`config.mk`:
```
export PLATFORM = ihp-sg13g2
export DESIGN_NAME = mips_cpu_muldiv
export DESIGN_NICKNAME = d
export VERILOG_FILES = /design/src/rtl/mips_cpu_pkg.sv /design/src/rtl/mips_cpu_muldiv.sv
export SDC_FILE = /design/constraint.sdc
export NUM_CORES = 1
export LEC_CHECK = 0
export BUFFER_PORTS_ARGS = -buffer_cell sg13g2_buf_2
export CAP_MARGIN = 20
export CORE_UTILIZATION = 46
export DETAILED_ROUTE_END_ITERATION = 8
export PLACE_DENSITY_LB_ADDON = 0.05
export RECOVER_POWER = 50
export SYNTH_ARGS = -nofsm -noshare
export SYNTH_HDL_FRONTEND = slang
export SYNTH_SLANG_ARGS = --single-unit
```
`constraint.sdc`:
```
create_clock -name clk -period 4 [get_ports clk]
set_input_delay 0.4 -clock clk [delete_from_list [all_inputs] [get_ports clk]]
set_output_delay 0.4 -clock clk [all_outputs]
set_load 0.02 [all_outputs]
```
`src/rtl/mips_cpu_pkg.sv`:
```
// Shared definitions for the CPU multiply/divide unit: operation encoding,
// controller states and the iteration count of the bit-serial datapath.
package mips_cpu_pkg;

  typedef enum logic [1:0] {
    OP_MULT  = 2'b00,
    OP_MULTU = 2'b01,
    OP_DIV   = 2'b10,
    OP_DIVU  = 2'b11
  } muldiv_op_t;

  typedef enum logic [1:0] {
    IDLE = 2'b00,
    RUN  = 2'b01,
    FIX  = 2'b10
  } muldiv_state_t;

  localparam int MULDIV_ITERATIONS = 32;
  localparam logic [4:0] MULDIV_LAST_ITER = 5'(MULDIV_ITERATIONS - 1);

endpackage

```
`src/rtl/mips_cpu_muldiv.sv`:
```
// Iterative HI/LO multiply/divide unit. Signed operations run on operand
// magnitudes and the result signs are restored in FIX. FIX takes two cycles:
// the first applies the sign correction to the partial register, and the
// second commits it to HI/LO while pulsing done.
// Multiply and divide share one 64-bit partial register and one 33-bit adder.
module mips_cpu_muldiv
  import mips_cpu_pkg::*;
(
  input  logic        clk,
  input  logic        reset,
  input  logic        start,
  input  logic [1:0]  op,
  input  logic [31:0] a,
  input  logic [31:0] b,
  input  logic        mthi,
  input  logic        mtlo,
  input  logic [31:0] mt_data,
  output logic        busy,
  output logic        done,
  output logic [31:0] hi,
  output logic [31:0] lo
);

  muldiv_state_t state, state_next;
  muldiv_op_t    op_q;
  logic [4:0]    iter;
  logic          fix_step;
  logic [63:0]   acc;
  logic [31:0]   operand_b;
  logic          neg_diff;
  logic          neg_a;
  logic          b_zero;

  muldiv_op_t    op_in;
  logic          in_signed;
  logic          in_a_neg;
  logic          in_b_neg;
  logic [31:0]   in_a_mag;
  logic [31:0]   in_b_mag;

  logic          is_div;
  logic [32:0]   add_a;
  logic [32:0]   add_b;
  logic [33:0]   add_sum;
  logic [63:0]   step_acc;
  logic [63:0]   fix_acc;
  logic [31:0]   fix_quot;
  logic [31:0]   fix_rem;

  assign op_in     = muldiv_op_t'(op);
  assign in_signed = (op_in == OP_MULT) || (op_in == OP_DIV);
  assign in_a_neg  = in_signed & a[31];
  assign in_b_neg  = in_signed & b[31];
  assign in_a_mag  = in_a_neg ? (~a + 32'd1) : a;
  assign in_b_mag  = in_b_neg ? (~b + 32'd1) : b;

  // Shared adder: add multiplicand for multiply; subtract divisor for divide,
  // where the carry out means the shifted remainder was >= divisor.
  assign is_div  = (op_q == OP_DIV) || (op_q == OP_DIVU);
  assign add_a   = is_div ? acc[63:31] : {1'b0, acc[63:32]};
  assign add_b   = is_div ? ~{1'b0, operand_b} : {1'b0, operand_b};
  assign add_sum = {1'b0, add_a} + {1'b0, add_b} + {33'd0, is_div};

  // One iteration: shift-add multiply step or restoring divide step.
  always_comb begin
    step_acc = acc;
    if (is_div) begin
      if (add_sum[33]) step_acc = {add_sum[31:0], acc[30:0], 1'b1};
      else             step_acc = {acc[62:0], 1'b0};
    end else begin
      if (acc[0]) step_acc = {add_sum[32:0], acc[31:1]};
      else        step_acc = {1'b0, acc[63:1]};
    end
  end

  // Sign restoration; a zero divisor forces an all-ones quotient.
  always_comb begin
    fix_quot = acc[31:0];
    fix_rem  = acc[63:32];
    fix_acc  = acc;
    if (is_div) begin
      if (b_zero)        fix_quot = '1;
      else if (neg_diff) fix_quot = ~acc[31:0] + 32'd1;
      if (neg_a)         fix_rem  = ~acc[63:32] + 32'd1;
      fix_acc = {fix_rem, fix_quot};
    end else if (neg_diff) begin
      fix_acc = ~acc + 64'd1;
    end
  end

  // Controller next-state and busy decode.
  always_comb begin
    state_next = state;
    busy       = (state != IDLE);
    case (state)
      IDLE:    if (start) state_next = RUN;
      RUN:     if (iter == MULDIV_LAST_ITER) state_next = FIX;
      FIX:     if (fix_step) state_next = IDLE;
      default: state_next = IDLE;
    endcase
  end

  // Controller state register.
  always_ff @(posedge clk or posedge reset) begin
    if (reset) state <= IDLE;
    else       state <= state_next;
  end

  // Operand capture, iteration, sign fix-up and HI/LO writes.
  always_ff @(posedge clk or posedge reset) begin
    if (reset) begin
      op_q      <= OP_MULT;
      iter      <= 5'd0;
      fix_step  <= 1'b0;
      acc       <= 64'd0;
      operand_b <= 32'd0;
      neg_diff  <= 1'b0;
      neg_a     <= 1'b0;
      b_zero    <= 1'b0;
      done      <= 1'b0;
      hi        <= 32'd0;
      lo        <= 32'd0;
    end else begin
      done <= 1'b0;
      case (state)
        IDLE: begin
          if (start) begin
            op_q      <= op_in;
            acc       <= {32'd0, in_a_mag};
            operand_b <= in_b_mag;
            neg_diff  <= in_a_neg ^ in_b_neg;
            neg_a     <= in_a_neg;
            b_zero    <= (b == 32'd0);
            iter      <= 5'd0;
            fix_step  <= 1'b0;
          end else begin
            if (mthi) hi <= mt_data;
            if (mtlo) lo <= mt_data;
          end
        end
        RUN: begin
          acc  <= step_acc;
          iter <= iter + 5'd1;
        end
        FIX: begin
          if (!fix_step) begin
            acc      <= fix_acc;
            fix_step <= 1'b1;
          end else begin
            hi       <= acc[63:32];
            lo       <= acc[31:0];
            done     <= 1'b1;
            fix_step <= 1'b0;
          end
        end
        default: ;
      endcase
    end
  end

endmodule

```
==> flow_metrics.py, run 1 <==
metrics = {
    "timing": {
        "setup_viol": 0,
        "hold_violations": 0,
        "rsz0062_at_grt": "no",
        "tightest_slew_ns": 0.5586,
        "drv_fanout": 1,
        "slew_headroom": 0.7772,
        "timing.final.crit_share": 0.8520,
        "setup_tns_ns": 0,
        "fin_crit_ns": 3.408,
        "finClkSkew_ns": 0.01085,
        "drv_slew": 0,
        "clock.fmax_mhz": 293.4,
        "timing.final.ws_setup_ns": 0.5918,
        "fin_hold_ws_ns": 0.2295,
    },
    "yosys": {
        "syn_avg_cell_area_um2": 12.58,
        "ys_warn_count": 1,
        "ys.flop_type": "dfrbpq_1",
        "synthDistinctLibCells": 34,
        "yosys-top-cells-area": "dfrbpq_1 30%, a21oi_1 8.9%, o21ai_1 8.5%",
        "ys_seq_area_frac": 0.3042,
        "synth_top_area_frac": 0.3042,
        "yosys.area.top_type": "dfrbpq_1",
        "synth_seq_cells": 173,
        "syn_area_um2": 27860,
        "netlist_instances": 2215,
        "syn-num-nets": 2318,
    },
    "place": {
        "gp_congestion": 0.5021,
        "place_ws_ns": 0.6325,
        "placed_area_um2": 28570,
        "dp_hpwl_mm": 58.91,
        "port_buffers": 168,
        "dp_cells": 2325,
    },
    "drt": {
        "final_antenna_net_count": 0,
        "vias": 15960,
        "initialDrtViolationCount": 891,
        "route.metal3.wl_mm": 33.79,
        "drt_first_pass_iters": 4,
        "wl_per_cell_um": 30.49,
        "wirelength_mm": 72.78,
        "avgViaCountPerCell": 6.685,
        "drt-metal2-wl_mm": 35.93,
        "wl_metal4_mm": 2.885,
        "drcViolationCount": 0,
    },
    "setup_path": {
        "crit_path_start_kind": "flop",
        "critical_path.slowest_cell": "a221oi_1",
        "worst_path_most_repeated_cell": "buf_1",
        "reg2regPathDepth": 17,
        "slowest_delay_ns": 0.37,
        "critPathKind": "reg2reg",
        "cp_cell_sequence": "buf_1 > buf_1 > buf_1 > nand2b_1 > nand3_1 > a221oi_1 > nand2_1 > o21ai_1 > nor4_1 > a221oi_1 > o21ai_1 > and2_1 > buf_1 > buf_1 > nor2_1 > xor2_1 > a21o_1",
        "end_kind": "flop",
        "cp_max_fo": 8,
        "cp.arrival_ns": 3.68,
        "required_ns": 4.27,
    },
    "clock_network": {
        "clkTransAtPathRegs_ns": 0.03,
        "clock_sinks": 173,
        "post_cts_resized": 0,
        "insertion_delay_ns": 0.39,
        "h-tree-depth": 5,
        "clockBufferDepth": 3,
        "hold_buffers": 0,
        "ctsRootBufferMaster": "buf_8",
        "cts_setup_buffers": 0,
        "cts_made_buffers": 49,
        "cts_tree": "built",
    },
    "floorplanning": {
        "nWellTaps": 0,
        "dieArea_um2": 79020,
        "die_h_um": 281.1,
        "core_area_um2": 59450,
        "ios": 169,
        "initial_utilization": 0.4686,
        "placementRows": 64,
        "fp.dieW_um": 281.1,
    },
    "hold_path": {
        "hp-class": "in2reg",
        "hold_path_depth": 3,
    },
    "cells_and_area": {
        "fin_cells": 2387,
        "fill_cells": 3682,
        "fin_area_um2": 30020,
        "diodes": 0,
        "final_net_count": 2479,
        "area_delta_synth_final_pct": 7.762,
        "layout-drive-gt1-share": 0.06912,
        "utilization": 0.5050,
    },
    "power_and_ir_drop": {
        "peakVddDrop_mv": 21.79,
        "p_leak_nw": 1964,
        "p_total_mw": 12.13,
        "p_per_area_nw_per_um2": 403.9,
    },
    "global_routing": {
        "grt_start_max_net_pins": 17,
        "antenna_found_initial": 0,
        "grt_pass1_wl_mm": 110.7,
        "grt_util_all_layers": 0.1188,
        "grt_overflow": 0,
        "grt_pass1_vias": 15900,
    },
    "outcome": {
        "violations": "fanout limit",
        "status": "finished, violations left",
    },
    "flow_run": {
        "maxCapViolCount": 0,
    },
}
==> cells in the mapped netlist (47+ instances only) <==
master,count
dfrbpq_1,173
inv_1,78
xor2_1,50
nor3_1,47
nand2b_1,53
o21ai_1,262
a21oi_1,274
xnor2_1,96
nor2_1,216
buf_1,219
nand3_1,62
nand2_1,204
a22oi_1,47
a221oi_1,62
and2_1,73
==> metal layers <==
metal | up-vias | GRT usage | share of wire
Metal5 | - | 0.0007324 | 0.0025
Metal1 | 7969 | - | -
Metal2 | 7513 | 0.2815 | 0.49
Metal4 | 13 | 0.002702 | 0.040
Metal3 | 463 | 0.1985 | 0.46
==> layout by cell type (no fill, tap or decap), drive strengths merged, types with 19 or more instances in the layout <==
master and n:
nand3 62, nor4 22, buf 452, xor2 50
dfrbpq 173, mux2 39, and2 73, a21oi 275
a221oi 62, inv 91, nand3b 19, a22oi 47
a21o 30, nand2 206, or2 29, nand2b 53
xnor2 96, o21ai 262, nor2b 33, nor3 50
nor2 216
==> sequential cells by signal, indices dropped and copies added, names as in the netlist, 2 cells and up <==
name	flops
hi	32
state	2
iter	5
lo	32
operand_b	32
acc	64
==> final timing paths <==
path                            slack [ns]                        end                 startpoint
worst min register to register        0.28  operand_b[12]$_DFFE_PP0P_  operand_b[12]$_DFFE_PP0P_
min in group asynchronous             0.44  operand_b[27]$_DFFE_PP0P_                      reset
max in group asynchronous             2.60         lo[15]$_DFFE_PP0P_                      reset
worst max-delay path                  0.59        acc[35]$_DFFE_PP0P_        op_q[1]$_DFFE_PP0P_
worst max register to register        0.59        acc[35]$_DFFE_PP0P_        op_q[1]$_DFFE_PP0P_
worst min-delay path                  0.23   operand_b[0]$_DFFE_PP0P_                       b[0]
==> critical path: cells and delay by family, from the launching register on <==
family / cells / cell delay, ns
xor+xnor: 1 / 0.12
simple gates: 6 / 0.75
flops: 1 / 0.27
compound gates: 5 / 1.31
buf+inv: 5 / 0.86
==> cell type report <==
| class | instances | area, µm² | share of cell area |
|---|---|---|---|
| multi-input cells | 1671 | 16430 | 0.5474 |
| flip-flops and latches | 173 | 8475 | 0.2823 |
| repair buffers | 403 | 3115 | 0.1038 |
| clock buffers | 49 | 1504 | 0.05010 |
| inverters | 78 | 424.6 | 0.01414 |
| clock inverters | 13 | 70.76 | 0.002357 |
==> power by group <==
| group | switching (mW) | internal [mW] |
|---|---|---|
| registers | 0.678 | 3.49 |
| clock network | 0.631 | 1.20 |
| logic | 3.75 | 2.38 |
==> cell families after synthesis <==
| kind of cell | synth area share |
|---|---|
| buffers and inverters | 0.1060 |
| XOR/XNOR | 0.07607 |
| AO/OA/AOI/OAI | 0.2393 |
| multiplexers | 0.02540 |
| AND/OR/NAND/NOR | 0.2490 |
| flip-flops | 0.3042 |
Note: power is estimated with default switching activity, not from simulation.
==> run 2: changes to the inputs <==
CELL_PAD_IN_SITES_DETAIL_PLACEMENT = 1   (was unset)
CELL_PAD_IN_SITES_GLOBAL_PLACEMENT = 1   (was unset)
TNS_END_PERCENT = 50   (was unset)
==> run 2 against run 1 <==
Net effect: the run still ends with fanout limit unresolved; utilization down 0.052 points; routed wire length up 6.7%; critical path type unchanged; flip-flop and latch count unchanged; fmax down 1.8%; highest routed layer unchanged; cell count down 0.21%; global-route usage up 0.79 points; count of clock-buffer cells in the layout unchanged; die area unchanged; non-clock buffer count down 5; setup slack worse by 0.064 ns; clock power about the same.
==> flow_metrics.py, run 2 (synthesized netlist as in run 1, its figures left out) <==
metrics = {
    "timing": {
        "finClkSkew_ns": 0.009877,
        "setup_tns_ns": 0,
        "clock.fmax_mhz": 288.0,
        "hold_violations": 0,
        "drv_slew": 0,
        "tightest_slew_ns": 0.5920,
        "timing.final.crit_share": 0.8680,
        "fin_crit_ns": 3.472,
        "rsz0062_at_grt": "no",
        "setup_viol": 0,
        "drv_fanout": 1,
        "slew_headroom": 0.7639,
    },
    "drt": {
        "drt_first_pass_iters": 5,
        "route.metal3.wl_mm": 34.87,
        "wl_metal4_mm": 2.465,
        "final_antenna_net_count": 0,
        "drcViolationCount": 0,
        "routed.top_layer": "Metal5",
        "avgViaCountPerCell": 6.733,
        "wirelength_mm": 77.63,
        "initialDrtViolationCount": 963,
        "wl_per_cell_um": 32.59,
        "vias": 16040,
        "drt-metal2-wl_mm": 40.25,
    },
    "cells_and_area": {
        "multi_input_area_um2": 16430,
        "final-seq-area_um2": 8475,
        "final_cell_mix": "293 x buf_1, 274 x a21oi_1, 262 x o21ai_1",
        "diodes": 0,
        "final_common_cell": "buf_1",
        "layout-drive-gt1-share": 0.06927,
        "regMostFlops": "acc",
        "fill_cells": 4416,
        "fin_area_um2": 29990,
        "largest_reg_flops": 64,
        "area_delta_synth_final_pct": 7.652,
        "final_net_count": 2474,
    },
    "clock_network": {
        "cts_made_buffers": 49,
        "clockBufferDepth": 3,
        "cts_tree": "built",
        "ctsRootBufferMaster": "buf_8",
        "hold_buffers": 0,
        "cts_setup_buffers": 0,
        "post_cts_resized": 0,
        "h-tree-depth": 5,
        "clock_sinks": 173,
        "clkTransAtPathRegs_ns": 0.03,
        "insertion_delay_ns": 0.39,
    },
    "setup_path": {
        "slowest_delay_ns": 0.38,
        "crit_path_start_kind": "flop",
        "required_ns": 4.26,
        "cp_cell_sequence": "buf_1 > buf_1 > buf_1 > buf_1 > buf_1 > nor2_1 > a21oi_1 > a21o_1 > a221oi_1 > o21ai_1 > nor4_1 > a221oi_1 > o21ai_1 > nand2_1 > buf_1 > mux2_1 > a221oi_1 > inv_1",
        "cp.arrival_ns": 3.74,
        "worst_path_most_repeated_cell": "buf_1",
        "critical_path.slowest_cell": "a221oi_1",
        "cp_max_fo": 8,
        "critPathKind": "reg2reg",
        "end_kind": "flop",
    },
    "floorplanning": {
        "dieArea_um2": 79020,
        "ios": 169,
        "nWellTaps": 0,
        "placementRows": 64,
        "die_h_um": 281.1,
        "initial_utilization": 0.4686,
        "fp.dieW_um": 281.1,
        "core_area_um2": 59450,
    },
    "power_and_ir_drop": {
        "p_leak_nw": 1746,
        "peakVddDrop_mv": 12.56,
        "p_per_area_nw_per_um2": 408.0,
        "p_total_mw": 12.24,
    },
    "global_routing": {
        "grt_start_max_net_pins": 17,
        "grt_pass1_vias": 16460,
        "grt_overflow": 0,
        "antenna_found_initial": 0,
        "grt_pass1_wl_mm": 118.0,
        "grt_util_all_layers": 0.1268,
    },
    "outcome": {
        "status": "finished, violations left",
        "violations": "fanout limit",
    },
    "place": {
        "port_buffers": 168,
        "placed_area_um2": 28540,
        "gp_congestion": 0.5103,
        "dp_hpwl_mm": 62.60,
    },
    "hold_path": {
        "hp-class": "in2reg",
    },
    "flow_run": {
        "maxCapViolCount": 0,
    },
}
-- run 2: cell types whose count changed in the layout (fill, tap and decap cells not counted) --
cell / before / now
buf_1: 298 / 293
buf_4: 0 / 1
buf_2: 105 / 104
-- run 2: report_power, final --
group	total (mW)	switching, mW	internal (mW)
clock	1.83	0.632	1.20
sequential	4.18	0.692	3.49
combinational	6.22	3.84	2.38
total	12.2	5.16	7.07
-- run 2: per-layer routing --
layer | global-route usage | vias up
Metal5 | 0 | -
Metal4 | 0.001243 | 4
Metal3 | 0.2033 | 355
Metal2 | 0.3137 | 7700
Metal1 | - | 7980
-- run 2: area by class of cell --
cell class	count	area share
Clock inverter	13	0.002359
Multi-Input combinational cell	1671	0.5479
Sequential cell	173	0.2826
Inverter	78	0.01416
Timing Repair Buffer	398	0.1028
Clock buffer	49	0.05015
-- run 2: final timing paths --
check / start / depth (start not counted) / slack (ns) / to
max in group asynchronous: reset / 6 / 2.49 / acc[13]$_DFFE_PP0P_
hold / removal: op[1] / 3 / 0.21 / op_q[1]$_DFFE_PP0P_
min in group asynchronous: reset / 2 / 0.51 / acc[33]$_DFFE_PP0P_
setup reg to reg: op_q[1]$_DFFE_PP0P_ / 18 / 0.53 / acc[44]$_DFFE_PP0P_
hold reg to reg: operand_b[19]$_DFFE_PP0P_ / 2 / 0.28 / operand_b[19]$_DFFE_PP0P_
setup / recovery: op_q[1]$_DFFE_PP0P_ / 18 / 0.53 / acc[44]$_DFFE_PP0P_
-- run 2: critical path: cells and delay by family, from the launching register on --
kind                   cells  cell delay [ns]
AO/OA/AOI/OAI              7             1.43
buffers and inverters      7             1.13
AND/OR/NAND/NOR            3             0.31
flip-flops                 1             0.25
multiplexers               1             0.22
-- run 2: stage by stage --
| stage | cells | hold WS, ns | utilization | setup WS, ns |
|---|---|---|---|---|
| finish | 2382 | 0.2111 | 0.5045 | 0.5279 |
| global route | 2382 | 0.1986 | 0.5045 | 0.2000 |
| CTS | 2382 | 0.1867 | 0.5065 | 0.5161 |
| detailed placement | 2320 | 0.2764 | 0.4800 | 0.5255 |
| global placement | 2320 | 0.2733 | 0.4800 | 0.6569 |
| floorplan | 2215 | 0.2637 | - | 0.4522 |
==> run 3: changes to the inputs <==
CORE_UTILIZATION = 39   (was 46)
==> run 3 against run 2 <==
Net effect: the flow still finishes with violations (fanout limit); combinational power hardly changed; via count down 1.5%; utilization is 7.9 points lower; power about the same; clock power barely moved; sequential power about the same; register-to-register slack got worse by 0.07 ns; die area is 16% higher; flip-flop and latch count unchanged; count of clock-buffer cells in the layout is the same; non-clock buffer count rose by 4; largest cell class unchanged; highest routed layer unchanged.
==> flow_metrics.py, run 3 (synthesized netlist as in run 1, its figures left out) <==
metrics = {
    "outcome": {
        "status": "finished, violations left",
        "violations": "fanout limit",
    },
    "drt": {
        "final_antenna_net_count": 0,
        "initialDrtViolationCount": 836,
        "wl_per_cell_um": 33.52,
        "drt_first_pass_iters": 4,
        "vias": 15810,
        "route.metal3.wl_mm": 37.06,
        "wirelength_mm": 79.97,
        "avgViaCountPerCell": 6.624,
        "drcViolationCount": 0,
        "drt-metal2-wl_mm": 41.27,
        "wl_metal4_mm": 1.613,
    },
    "setup_path": {
        "crit_path_start": "op_q[1]$_DFFE_PP0P_",
        "slowest_delay_ns": 0.41,
        "required_ns": 4.26,
        "critical_path.slowest_cell": "o21ai_1",
        "path_buf_inv": 7,
        "crit_path_start_kind": "flop",
        "cp.arrival_ns": 3.80,
        "cp_cell_sequence": "buf_2 > buf_2 > buf_2 > buf_1 > buf_1 > and2_1 > a22oi_1 > a21o_1 > a221oi_1 > o21ai_1 > nor4_1 > a221oi_1 > o21ai_1 > and2_1 > buf_1 > buf_1 > o21ai_1 > a221oi_1 > o21ai_1",
        "cp_max_fo": 8,
        "end_kind": "flop",
        "crit_family": "compound AO/OA/AOI/OAI gates",
        "reg2reg_slack_ns": 0.46,
        "critPathKind": "reg2reg",
        "r2r_start": "op_q[1]$_DFFE_PP0P_",
    },
    "timing": {
        "drv_slew": 0,
        "rsz0062_at_grt": "no",
        "setup_tns_ns": 0,
        "finClkSkew_ns": 0.01141,
        "timing.final.crit_share": 0.8847,
        "slew_headroom": 0.7689,
        "hold_violations": 0,
        "clock.fmax_mhz": 282.6,
        "setup_viol": 0,
        "tightest_slew_ns": 0.5795,
        "drv_fanout": 1,
        "fin_crit_ns": 3.539,
    },
    "cells_and_area": {
        "layout-drive-gt1-share": 0.06957,
        "largest_reg_flops": 64,
        "final_common_cell": "buf_1",
        "fill_cells": 5280,
        "final_cell_mix": "296 x buf_1, 274 x a21oi_1, 262 x o21ai_1",
        "final_net_count": 2478,
        "regMostFlops": "acc",
        "fin_cells": 2386,
        "diodes": 0,
        "area_delta_synth_final_pct": 7.743,
    },
    "global_routing": {
        "grt_overflow": 0,
        "antenna_found_initial": 0,
        "grt_pass1_vias": 16560,
        "grt_start_max_net_pins": 17,
        "grt_pass1_wl_mm": 119.7,
        "grt_util_all_layers": 0.1129,
    },
    "floorplanning": {
        "dieArea_um2": 91380,
        "fp.dieW_um": 302.3,
        "nWellTaps": 0,
        "ios": 169,
        "die_h_um": 302.3,
        "initial_utilization": 0.3946,
        "core_area_um2": 70620,
        "placementRows": 70,
    },
    "clock_network": {
        "hold_buffers": 0,
        "clkTransAtPathRegs_ns": 0.03,
        "h-tree-depth": 5,
        "post_cts_resized": 0,
        "clock_sinks": 173,
        "insertion_delay_ns": 0.39,
        "cts_made_buffers": 49,
        "ctsRootBufferMaster": "buf_8",
        "cts_tree": "built",
        "cts_setup_buffers": 0,
        "clockBufferDepth": 3,
    },
    "place": {
        "port_buffers": 168,
        "gp_congestion": 0.4885,
        "dp_cells": 2324,
        "dp_hpwl_mm": 64.68,
    },
    "power_and_ir_drop": {
        "seq_power_share": 0.341,
        "switching_power_mw": 5.169,
        "netSwitchingFraction": 0.4222,
        "p_int_mw": 7.071,
        "p_per_area_nw_per_um2": 407.8,
        "power_frac_comb": 0.508,
        "p_leak_nw": 2447,
        "p_clk_frac": 0.151,
        "peakVddDrop_mv": 6.591,
    },
    "flow_run": {
        "maxCapViolCount": 0,
    },
    "hold_path": {
        "hp-class": "in2reg",
        "min_from": "op[1]",
    },
}
[run 3: cell count changes in the layout (fill, tap and decap cells not counted)]
cell,delta
buf_2,+2
buf_1,+3
buf_4,-1
[run 3: layout make-up]
class,count,area (µm²),share of cell area
timing repair buffer,402,3110,0.1036
multi-input combinational,1671,16430,0.5475
inverter,78,424.6,0.01414
clock inverter,13,70.76,0.002357
clock buffer,49,1504,0.05011
sequential,173,8475,0.2823
[run 3: worst paths after layout]
check	to	cells past startpoint
max in group asynchronous	acc[39]$_DFFE_PP0P_	5
hold / removal	op_q[1]$_DFFE_PP0P_	3
setup / recovery	acc[57]$_DFFE_PP0P_	19
setup reg to reg	acc[57]$_DFFE_PP0P_	19
min in group asynchronous	operand_b[27]$_DFFE_PP0P_	2
hold reg to reg	operand_b[12]$_DFFE_PP0P_	2
[run 3: worst min-delay path, delay by kind of cell]
family	cells	cell delay (ns)
compound gates	1	0.04
buf+inv	1	0.08
simple gates	1	0.04
[run 3: metal layers]
metal   GRT usage  vias up  share of wire
Metal5          0        -        0.00034
Metal2     0.2692     7582           0.52
Metal1          -     7974              -
Metal4  0.0004670        7          0.020
Metal3     0.1892      242           0.46
[run 3: power groups by stage]
stage,Clock (mW),Combinational (mW),Sequential [mW]
after CTS,1.86,6.25,4.19
final,1.85,6.21,4.18
after detailed placement,0,6.22,4.21
after global routing,1.95,6.92,4.29
after global placement,0,6.11,4.20
after floorplan,0,4.97,3.83
[run 3: through the flow]
step	util	cell area, µm²	power [mW]	setup slack [ns]	hold slack (ns)
final	0.4251	30020	12.24	0.4614	0.2111
after global routing	0.4251	30020	13.15	0.1123	0.1894
after global placement	0.4045	28560	10.31	0.7235	0.2740
after floorplan	-	27860	8.799	0.4522	0.2637
after CTS	0.4268	30140	12.31	0.5125	0.1815
after detailed placement	0.4045	28560	10.43	0.5281	0.2757
